$ cat src/rtl/mod_updown_counter.sv
// mod_updown_counter: bounded up/down counter with wrap or saturate behaviour and boundary pulses.
// Rev 1.0 -- initial release.
`default_nettype none

module mod_updown_counter #(
  parameter int             WIDTH    = 4,
  parameter logic [WIDTH-1:0] MAX_VAL = {WIDTH{1'b1}},
  parameter bit             SATURATE = 1'b0
) (
  input  logic             clk,
  input  logic             reset,
  input  logic             count,
  input  logic             deCount,
  input  logic             clear,
  input  logic             load,
  input  logic [WIDTH-1:0] load_val,
  output logic [WIDTH-1:0] out,
  output logic             at_max,
  output logic             at_min,
  output logic             carry,
  output logic             borrow
);

  localparam logic [WIDTH-1:0] ZERO = '0;
  localparam logic [WIDTH-1:0] ONE  = WIDTH'(1);

  logic [WIDTH-1:0] out_q, out_d;
  logic             carry_q, carry_d;
  logic             borrow_q, borrow_d;

  logic             top_hit;
  logic             bottom_hit;
  logic [WIDTH-1:0] load_clamped;

  assign top_hit      = (out_q == MAX_VAL);
  assign bottom_hit   = (out_q == ZERO);
  assign load_clamped = (load_val > MAX_VAL) ? MAX_VAL : load_val;

  // Single-action priority: clear, load, conflict hold, up, down, idle.
  always_comb begin
    out_d    = out_q;
    carry_d  = 1'b0;
    borrow_d = 1'b0;
    if (clear) begin
      out_d = ZERO;
    end else if (load) begin
      out_d = load_clamped;
    end else if (count && deCount) begin
      out_d = out_q;
    end else if (count) begin
      if (top_hit) begin
        carry_d = 1'b1;
        out_d   = SATURATE ? MAX_VAL : ZERO;
      end else begin
        out_d = out_q + ONE;
      end
    end else if (deCount) begin
      if (bottom_hit) begin
        borrow_d = 1'b1;
        out_d    = SATURATE ? ZERO : MAX_VAL;
      end else begin
        out_d = out_q - ONE;
      end
    end
  end

  always_ff @(posedge clk or posedge reset) begin
    if (reset) begin
      out_q    <= ZERO;
      carry_q  <= 1'b0;
      borrow_q <= 1'b0;
    end else begin
      out_q    <= out_d;
      carry_q  <= carry_d;
      borrow_q <= borrow_d;
    end
  end

  assign out    = out_q;
  assign carry  = carry_q;
  assign borrow = borrow_q;
  assign at_max = top_hit;
  assign at_min = bottom_hit;

endmodule

`default_nettype wire

$ cat config.mk
export PLATFORM = ihp-sg13g2
export DESIGN_NAME = mod_updown_counter
export DESIGN_NICKNAME = d
export VERILOG_FILES = /design/src/rtl/mod_updown_counter.sv
export SDC_FILE = /design/constraint.sdc
export NUM_CORES = 1
export LEC_CHECK = 0
export ABC_AREA = 1
export BUFFER_PORTS_ARGS = -buffer_cell sg13g2_buf_2
export CORE_AREA = 18 18 81 84
export CTS_CLUSTER_DIAMETER = 100
export DETAILED_ROUTE_END_ITERATION = 7
export DIE_AREA = 0 0 99 102
export SLEW_MARGIN = 10
export SYNTH_ARGS = -nofsm -noshare
export SYNTH_HDL_FRONTEND = slang
export SYNTH_SLANG_ARGS = --single-unit
$ cat constraint.sdc
create_clock -name clk -period 1.29 [get_ports clk]
set_input_delay 0.129 -clock clk [delete_from_list [all_inputs] [get_ports clk]]
set_output_delay 0.129 -clock clk [all_outputs]
set_load 0.1 [all_outputs]
==> summary.txt, run 1 <==
CTS
  – CTS H-tree depth: 1
  – CTS Buffer Depth: 2
  – Clk slew on worst S/H paths: 40 ps
  – TritonCTS clock tree: built
  – CTS root buffer: buf_2
  – Cts repair resizes: 0
  – Cts bufs inserted: 3
  – Setup repair bufs after CTS: 0
  – CTS sink cnt: 6
  – Worst-Skew Late Latency: between 100 and 150 ps
  – CTS Hold Buffers Added: 0

Worst setup path
  – Worst setup SP type: flop
  – Worst setup endpoint: at_max
  – Setup CP Type: flop to output port
  – Worst reg2reg endpoint: out[3]
  – Arr. time, crit path: ~950 ps
  – Critical Path Sink Type: output port
  – CP Max Fanout: 6
  – R2r setup slk: roughly 400 ps
  – FF-to-FF path depth: 8
  – Required time of the critical path: around 1200 ps
  – Worst reg2reg startpoint: out[0]
  – Crit path from: out[0]

Placement
  – GP Congestion: between 0.5 and 0.6
  – Final HPWL DP: between 1000 and 1500 um
  – IO Port Bufs: 17

Layout
  – Area Growth Syn to Fin: 24.7%
  – Util after Layout: 0.238
  – Antenna diode instance count: 0
  – Share of post-route cells with drive strength above 1: 0.357
  – Nets@finish: 96
  – Fillers: 302

Global route
  – Initial antenna violation count: 0
  – Largest net degree at the start of global routing: 7
  – GRT Util Overall: 0.0257
  – Global-route wire length before repair: around 2800 um
  – Vias in the first global route: 497
  – Grt total ovfl: 0

Drt
  – DRT Wirelength: ~1700 um
  – Via Count: around 450
  – Remaining DRCs: 0
  – DRT Pass-1 Iters: 4
  – Avg Vias per Cell: approximately 5.4
  – Antenna Nets Post-Route: 0
  – WL Metal4: 11 um
  – DR iter-0 viols: 44
  – DR top layer: Metal4
  – WL Metal2: approximately 820 um
  – Post-DR wirelength/cell: between 15 and 20 um
  – Metal3 WL post-DR: between 800 and 900 um

Pwr
  – Worst VDD drop: roughly 0.0019 V
  – Cell Pwr Density: 535 nW/um^2
  – Overall power: 509 uW
  – P_leak: around 0.19 uW

Timing
  – Fmax: 924 MHz
  – Least-Margin Pin Slew: around 220 ps
  – Fin crit period: 1080 ps
  – Max-fanout violation count: 0
  – Final setup fails: 0
  – Hold Fails Final Rpt: 0
  – Final period util: 0.839
  – RSZ-0062 raised after global routing: false
  – Fin. max-slew vios: 0
  – Clock skew: roughly 0.18 ps
  – Headroom to the max-slew limit: 0.912
  – Final TNS setup: 0 ps

Synthesis
  – Post-synth top flop: dfrbpq_1
  – Post-synthesis cell area: around 760 um^2
  – Syn Area/Cell: ~12 um^2
  – Post-synth top cells: nand2_1 (15), inv_1 (11), nor2_1 (8), dfrbpq_1 (6), nand3_1 (6)
  – Synth Net Count: 74
  – Yosys cell types: 14
  – Synthesis-stage register bit count: 6
  – Syn Inst Count: 64
  – Synth area leader: dfrbpq_1
  – Post-synthesis sequential area ratio: 0.385
  – Synth warn: 1
  – Most frequent cell after synthesis: nand2_1
  – Synth top area share: 0.385
  – Synth area leaders: dfrbpq_1 (38%), nand2_1 (14%), inv_1 (7.8%)

Floorplan
  – Core area: around 4000 um^2
  – Die Y: just over 100 um
  – Chip width: approximately 99 um
  – Die area: 10100 um^2
  – Row count: 17
  – # Taps: 0
  – I/O Pins: 18
  – Initial Utilization: 0.190

Run
  – Max_cap viols: 0

Worst hold path
  – Worst min-delay path class: primary input to flop

Status
  – Status: finished clean
## worst max-delay path: stages (launching register included)
cell,delay [ps]
dfrbpq_1,250
nand2_1,110
nor2_1,100
inv_1,70
nor2_2,50
buf_2,220
## per-layer routing
layer,vias to the layer above,GRT usage
Metal1,244,-
Metal2,204,0.0574
Metal3,6,0.0461
Metal4,0,0
Metal5,-,0
## flip-flops by register name, summed over array words and instances (netlist names)
name    cells
out         4
borrow      1
carry       1
## kinds of logic after synthesis
logic type,count (synthesis),share of synthesized area
AOI/OAI and AO/OA,7,0.0831
DFF,6,0.385
buffers and inverters,14,0.116
and+or+nand+nor,37,0.416
## power breakdown
part	internal, uW	switching, uW
sequential	267	12.3
clock	45.5	37.6
combinational	37.9	109
## stage by stage
step | instances | hold WS, ps | worst slack (ps) | area (um^2)
2_1_floorplan | 64 | 250 | -3.23 | 771
3_3_place_gp | 81 | 340 | 379 | 925
3_5_place_dp | 81 | 343 | 357 | 925
4_1_cts | 84 | 191 | 183 | 953
5_1_grt | 84 | 196 | 95.6 | 953
6_report | 84 | 194 | 207 | 953
## cells in the final DEF (no fill, tap or decap)
master,count
buf_2,20
nand2_1,15
inv_1,11
nor2_1,6
nand3_1,6
dfrbpq_1,6
a21oi_1,4
nor2_2,4
o21ai_1,3
inv_4,2
nand2_2,2
nand3b_1,2
nor3_2,1
inv_2,1
nor4_1,1
## worst min path at each step
stage	start	end	slack, ps	cells past startpoint
after floorplan	deCount	carry	250	3
after global placement	clear	borrow	340	4
after detailed placement	deCount	carry	340	4
after CTS	deCount	carry	190	4
after global routing	deCount	carry	200	4
final	deCount	carry	190	4
## layout make-up
cell class	instances	area, um^2	share of cell area
Inverter	14	88.9	0.0933
Timing Repair Buffer	17	154	0.162
Multi-Input combinational cell	44	388	0.408
Sequential cell	6	294	0.309
Clock buffer	3	27.2	0.0286
No activity file was read; power rests on OpenSTA's default activity.
==> run 2, diff against run 1 <==
--- a/config.mk
+++ b/config.mk
@@ -5,7 +5,7 @@
 export SDC_FILE = /design/constraint.sdc
 export NUM_CORES = 1
 export LEC_CHECK = 0
-export ABC_AREA = 1
+export ABC_AREA = 0
 export BUFFER_PORTS_ARGS = -buffer_cell sg13g2_buf_2
 export CORE_AREA = 18 18 81 84
 export CTS_CLUSTER_DIAMETER = 100
==> constraint.sdc (replaced) <==
create_clock -name clk -period 0.93 [get_ports clk]
set_input_delay 0.093 -clock clk [delete_from_list [all_inputs] [get_ports clk]]
set_output_delay 0.093 -clock clk [all_outputs]
set_load 0.1 [all_outputs]
==> run 2 against run 1 <==
- synthesized area down 15%
- clock-buffer cell count is 1 higher
- critical path depth fell by 2
- final cell count down 29%
- non-clock buffer count did not move
- core utilization shrank 1.8 points
- sequential power is 37% higher
- power increased by 39%
- largest cell class unchanged
- largest power group unchanged
- highest routed layer is now Metal3
==> summary.txt, run 2 <==
Worst setup path
  – Arr. time, crit path: 750 ps (-200 ps)
  – Slowest CP cell: dfrbpq_2
  – Delay-heaviest family, CP: simple AND/OR/NAND/NOR gates
  – CP max stage delay: 230 ps (-20 ps)
  – Required time of the critical path: 840 ps (-320 ps)
  – Worst setup SP type: flop
  – Crit path buffers/inverters: 1 (-1)
  – Worst reg2reg startpoint: out[0]
  – Critical Path Sink Type: output port
  – Setup CP Type: flop to output port
  – CP Max Fanout: 7 (+1)
  – Cell chain of the critical path: and3_1 > and2_2 > buf_8
  – Crit path from: out[0]

Synthesis
  – Syn Inst Count: 39 (-39%)
  – Post-synth top flop: dfrbpq_1
  – Post-synth top cells: dfrbpq_1 (6), and2_1 (3), and3_1 (3), nand2_1 (3), o21ai_1 (3)
  – Post-synthesis sequential area ratio: 0.451 (+0.0665)
  – Synth area leader: dfrbpq_1
  – Synth top area share: 0.451 (+0.0665)
  – Synthesis-stage register bit count: 6 (unchanged)
  – Syn Area/Cell: 16.7 um^2 (+40%)
  – Synth area leaders: dfrbpq_1 (45%), and3_1 (5.9%), xnor2_1 (4.5%)
  – Most frequent cell after synthesis: dfrbpq_1
  – Synth Net Count: 49 (-34%)
  – Post-synthesis cell area: 651 um^2 (-15%)
  – Yosys cell types: 18 (+4)
  – Synth warn: 1 (unchanged)

Global route
  – Global-route wire length before repair: 2550 um (-9.7%)
  – Largest net degree at the start of global routing: 8 (+1)
  – Vias in the first global route: 394 (-21%)
  – GRT Util Overall: 0.0242 (-0.00146)
  – Grt total ovfl: 0 (unchanged)
  – Initial antenna violation count: 0 (unchanged)

Timing
  – Headroom to the max-slew limit: 0.912 (about the same)
  – Fin. max-slew vios: 0 (unchanged)
  – Final setup fails: 0 (unchanged)
  – Fmax: ~1200 MHz
  – Clock skew: 0.345 ps (+0.161 ps)
  – Final period util: 0.909
  – RSZ-0062 raised after global routing: false
  – Fin crit period: 845 ps
  – Hold Fails Final Rpt: 0 (unchanged)
  – Least-Margin Pin Slew: 220 ps (-0.235 ps)
  – Max-fanout violation count: 0 (unchanged)
  – Hold WS: 104 ps (-90.0 ps)

Floorplan
  – Row count: 17 (unchanged)
  – I/O Pins: 18 (unchanged)
  – # Taps: 0 (unchanged)
  – Chip width: 99 um (unchanged)
  – Core area: 4010 um^2 (unchanged)
  – Die Y: 102 um (unchanged)
  – Initial Utilization: 0.162 (-0.0281)
  – Die area: 10100 um^2 (unchanged)

CTS
  – Clk slew on worst S/H paths: 40 ps (about the same)
  – CTS sink cnt: 6 (unchanged)
  – Worst-Skew Late Latency: 150 ps (about the same)
  – CTS root buffer: buf_2
  – CTS H-tree depth: 1 (unchanged)
  – Setup repair bufs after CTS: 0 (unchanged)
  – Cts bufs inserted: 3 (unchanged)
  – CTS Buffer Depth: 2 (unchanged)
  – TritonCTS clock tree: built

Layout
  – Non-Filler Instances: 60 (-29%)
  – Reg area: 301 um^2 (+2.5%)
  – Commonest non-fill, non-tap cell in the layout: buf_2
  – Area Growth Syn to Fin: 35.1%
  – Antenna diode instance count: 0 (unchanged)
  – Fillers: 291 (-3.6%)
  – Commonest cells after routing, fill and taps aside: buf_2 (18), dfrbpq_2 (4), nand2_1 (3), o21ai_1 (3), and3_1 (3)
  – Share of post-route cells with drive strength above 1: 0.500 (+0.143)
  – Nets@finish: 71 (-26%)
  – Largest register FFs: 4 (unchanged)
  – Area of the multi-input gates: 350 um^2 (-9.8%)

Pwr
  – Worst VDD drop: 0.00229 V (+24%)
  – Overall power: 710 uW (+39%)
  – Cell Pwr Density: 806 nW/um^2 (+51%)
  – P_leak: 0.199 uW (+3.8%)

Drt
  – DRT Pass-1 Iters: 3 (-1)
  – Remaining DRCs: 0 (unchanged)
  – DRT Wirelength: 1580 um (-5.4%)
  – Post-DR wirelength/cell: 26.4 um (+32%)
  – Via Count: 329 (-28%)
  – Avg Vias per Cell: 5.48 (+1.5%)
  – Antenna Nets Post-Route: 0 (unchanged)
  – DR iter-0 viols: 29 (-34%)

Placement
  – IO Port Bufs: 17 (unchanged)
  – GP Congestion: 0.473 (-8.3%)
  – Placed insts: 56 (-31%)

Status
  – Status: finished clean

Run
  – Max_cap viols: 0 (unchanged)

Worst hold path
  – Worst min-delay path class: primary input to flop
  – HP Start: clear
==> run 2: layer usage <==
| metal | wire length [um] | track usage | vias to the layer above |
|---|---|---|---|
| Metal5 | 0 | 0 | - |
| Metal4 | 0 | 0 | 0 |
| Metal3 | 872 | 0.0461 | 0 |
| Metal2 | 710 | 0.0508 | 150 |
| Metal1 | - | - | 179 |
==> run 2: power by group <==
group	internal (uW)	total, uW	switching (uW)
logic	66.5	186	120
clock network	75.5	139	63.7
registers	371	384	13.1
==> run 2: cell families (layout without fill, tap and decap cells) <==
group,count (synthesis),count (layout),share of synthesized area
AND/OR/NAND/NOR,19,19,0.290
AO/OA/AOI/OAI,6,6,0.0946
flip-flops,6,6,0.451
XOR/XNOR,4,4,0.0891
multiplexers,2,2,0.0585
buffers and inverters,2,23,0.0167
==> run 2: layout make-up <==
cell class | count | share of cell area
clock buffer | 4 | 0.0392
inverter | 2 | 0.0124
multi-input combinational | 31 | 0.398
sequential | 6 | 0.342
timing repair buffer | 17 | 0.208
==> run 2: through the flow <==
stage	area, um^2	setup TNS, ps	util	setup slack (ps)
after detailed placement	816	0	0.204	137
after global routing	880	0	0.219	31.2
after CTS	856	0	0.214	5.79
after global placement	816	0	0.204	158
final	880	0	0.219	84.5
after floorplan	662	-190	-	-120
==> run 2: final timing paths <==
| path | end | slack (ps) | depth (start not counted) |
|---|---|---|---|
| worst max-delay path | at_max | 80 | 3 |
| worst min-delay path | out[0] | 100 | 2 |
| worst max register to register | out[3] | 120 | 4 |
| worst min register to register | out[2] | 380 | 2 |
| max in group asynchronous | out[1] | 640 | 2 |
| min in group asynchronous | out[3] | 270 | 2 |
==> run 2: timing repair <==
| action | 4_1_cts | 5_1_grt |
|---|---|---|
| setup endpoints to repair | 1 | 2 |
| hold buffers | 0 | 0 |
| gates resized for setup | 1 | 3 |
==> run 3, diff against run 2 <==
--- a/config.mk
+++ b/config.mk
@@ -11,6 +11,7 @@
 export CTS_CLUSTER_DIAMETER = 100
 export DETAILED_ROUTE_END_ITERATION = 7
 export DIE_AREA = 0 0 99 102
+export MAX_ROUTING_LAYER = Metal4
 export SLEW_MARGIN = 10
 export SYNTH_ARGS = -nofsm -noshare
 export SYNTH_HDL_FRONTEND = slang
==> constraint.sdc (replaced) <==
create_clock -name clk -period 0.9 [get_ports clk]
set_input_delay 0.09 -clock clk [delete_from_list [all_inputs] [get_ports clk]]
set_output_delay 0.09 -clock clk [all_outputs]
set_load 0.1 [all_outputs]
==> run 3 against run 2 <==
- via count increased by 7.0%
- first-iteration DRC count decreased by 21%
- hold slack got worse by 2.8 ps
- power increased by 4.4%
- sequential power increased by 3%
- combinational power increased by 9%
- non-clock buffer count increased by 4
- final area increased by 3.3%
- critical path type is now flop to flop
- largest cell class unchanged
==> summary.txt, run 3 (same netlist as run 2, synthesis figures left out) <==
Layout
  – Finished Cell Area: 909 um^2 (+3.3%)
  – Non-Filler Instances: 64 (+6.7%)
  – Commonest non-fill, non-tap cell in the layout: buf_2
  – Area of the multi-input gates: 350 um^2 (unchanged)
  – Antenna diode instance count: 0 (unchanged)
  – Commonest cells after routing, fill and taps aside: buf_2 (18), buf_1 (5), dfrbpq_2 (4)
  – Largest register FFs: 4 (unchanged)
  – Share of post-route cells with drive strength above 1: 0.469 (-0.0313)
  – Fillers: 288 (-1.0%)
  – Area Growth Syn to Fin: 39.6%
  – Nets@finish: 75 (+5.6%)
  – Reg area: 301 um^2 (unchanged)

Timing
  – Fin crit period: 837 ps
  – Hold Fails Final Rpt: 0 (unchanged)
  – Fin. max-slew vios: 0 (unchanged)
  – Final setup fails: 0 (unchanged)
  – RSZ-0062 raised after global routing: false
  – Clock skew: 0.361 ps (+0.0165 ps)
  – Final worst slack: 63.0 ps (-21.6 ps)
  – Least-Margin Pin Slew: 219 ps (-0.679 ps)
  – Final period util: 0.930
  – Max-fanout violation count: 0 (unchanged)
  – Fmax: about 1200 MHz
  – Headroom to the max-slew limit: 0.912 (about the same)

Drt
  – Remaining DRCs: 0 (unchanged)
  – Via Count: 352 (+7.0%)
  – DRT Wirelength: 1670 um (+5.2%)
  – DRT Pass-1 Iters: 4 (+1)
  – Post-DR wirelength/cell: 26.0 um (-1.3%)
  – Avg Vias per Cell: 5.50 (+0.30%)
  – Antenna Nets Post-Route: 0 (unchanged)
  – DR iter-0 viols: 23 (-21%)

Worst setup path
  – CP max stage delay: 210 ps (-20 ps)
  – Required time of the critical path: 920 ps (+80 ps)
  – Critical Path Sink Type: flop
  – FF-to-FF path depth: 4 (unchanged)
  – R2r setup slk: 60 ps (-60 ps)
  – Setup CP Type: flop to flop
  – Cell chain of the critical path: buf_1 > mux2_2 > xnor2_1 > o21ai_1
  – CP Max Fanout: 5 (-2)
  – Arr. time, crit path: 860 ps (+110 ps)
  – Slowest CP cell: dfrbpq_2
  – Crit path buffers/inverters: 1 (unchanged)
  – CP Depth: 4 (+1)
  – Worst setup SP type: flop
  – Delay-heaviest family, CP: flip-flops

Run
  – Max_cap viols: 0 (unchanged)

Placement
  – Placed insts: 56 (unchanged)
  – Placed Area: 816 um^2 (unchanged)
  – Final HPWL DP: ~1300 um
  – DP Worst Slack: 92.9 ps (-43.6 ps)
  – GP Congestion: 0.586 (+24%)
  – IO Port Bufs: 17 (unchanged)

Pwr
  – P_leak: 0.198 uW (-0.37%)
  – Cell Pwr Density: 815 nW/um^2 (+1.0%)
  – Worst VDD drop: 0.00236 V (+2.9%)

Worst hold path
  – Worst min-delay path class: primary input to flop
  – Hold Crit Depth: 3 (+1)

Floorplan
  – Core area: 4010 um^2 (unchanged)
  – I/O Pins: 18 (unchanged)
  – # Taps: 0 (unchanged)
  – Die area: 10100 um^2 (unchanged)
  – Initial Utilization: 0.162 (unchanged)
  – Row count: 17 (unchanged)
  – Chip width: 99 um (unchanged)
  – Die Y: 102 um (unchanged)

CTS
  – Worst-Skew Late Latency: 150 ps (about the same)
  – CTS Buffer Depth: 2 (unchanged)
  – CTS Hold Buffers Added: 0 (unchanged)
  – CTS root buffer: buf_2
  – CTS sink cnt: 6 (unchanged)
  – CTS H-tree depth: 1 (unchanged)
  – Cts bufs inserted: 3 (unchanged)
  – Clk slew on worst S/H paths: 40 ps (about the same)
  – TritonCTS clock tree: built

Global route
  – Metal3 usage: 0.0435 (-0.00260)
  – GRT Util Overall: 0.0330 (+0.00878)
  – Grt total ovfl: 0 (unchanged)
  – Largest net degree at the start of global routing: 8 (unchanged)
  – Initial antenna violation count: 0 (unchanged)
  – Global-route wire length before repair: 2500 um (-2.0%)
  – Vias in the first global route: 383 (-2.8%)
  – Metal4 Use GR: 0 (unchanged)
  – Metal2 Use GR: 0.0527 (+0.00188)
  – GR peak layer: Metal2

Status
  – Status: finished clean
## run 3: worst min-delay path, stage by stage
cell	delay (ps)
buf_2	60
nand2_1	30
o21ai_1	40
## run 3: what timing repair did
action	in CTS	in global routing
gates cloned	0	0
setup buffers	0	4
endpoints found under the setup margin	2	2
endpoints found under the hold margin	0	0
resized for setup	3	1
## run 3: worst paths after layout
check                         end   startpoint
setup / recovery           out[1]       out[0]
hold / removal             out[2]  load_val[2]
setup reg to reg           out[1]       out[0]
hold reg to reg            out[2]       out[2]
max in group asynchronous  out[0]        reset
min in group asynchronous  out[3]        reset
## run 3: stage by stage
| stage | total power (uW) | setup TNS [ps] | hold slack (ps) | utilization |
|---|---|---|---|---|
| floorplan | 534 | -279 | 143 | - |
| detailed placement | 583 | 0 | 260 | 0.204 |
| finish | 741 | 0 | 101 | 0.227 |
| CTS | 730 | 0 | 98.8 | 0.217 |
| global placement | 581 | 0 | 252 | 0.204 |
| global route | 769 | 0 | 105 | 0.227 |
## run 3: metal layers
layer,share of wire,routed length (um)
Metal4,0.00060,1
Metal5,0,0
Metal3,0.52,872
Metal2,0.48,793
## run 3: final cells by class
type / instances / share of cell area
inverter: 2 / 0.0120
clock buffer: 4 / 0.0379
timing repair buffer: 21 / 0.234
multi-input combinational: 31 / 0.385
sequential: 6 / 0.331
## run 3: power breakdown
| part | internal [uW] | switching, uW |
|---|---|---|
| sequential | 383 | 11.9 |
| clock | 77.9 | 64.8 |
| combinational | 73.2 | 129 |
| total | 534 | 206 |
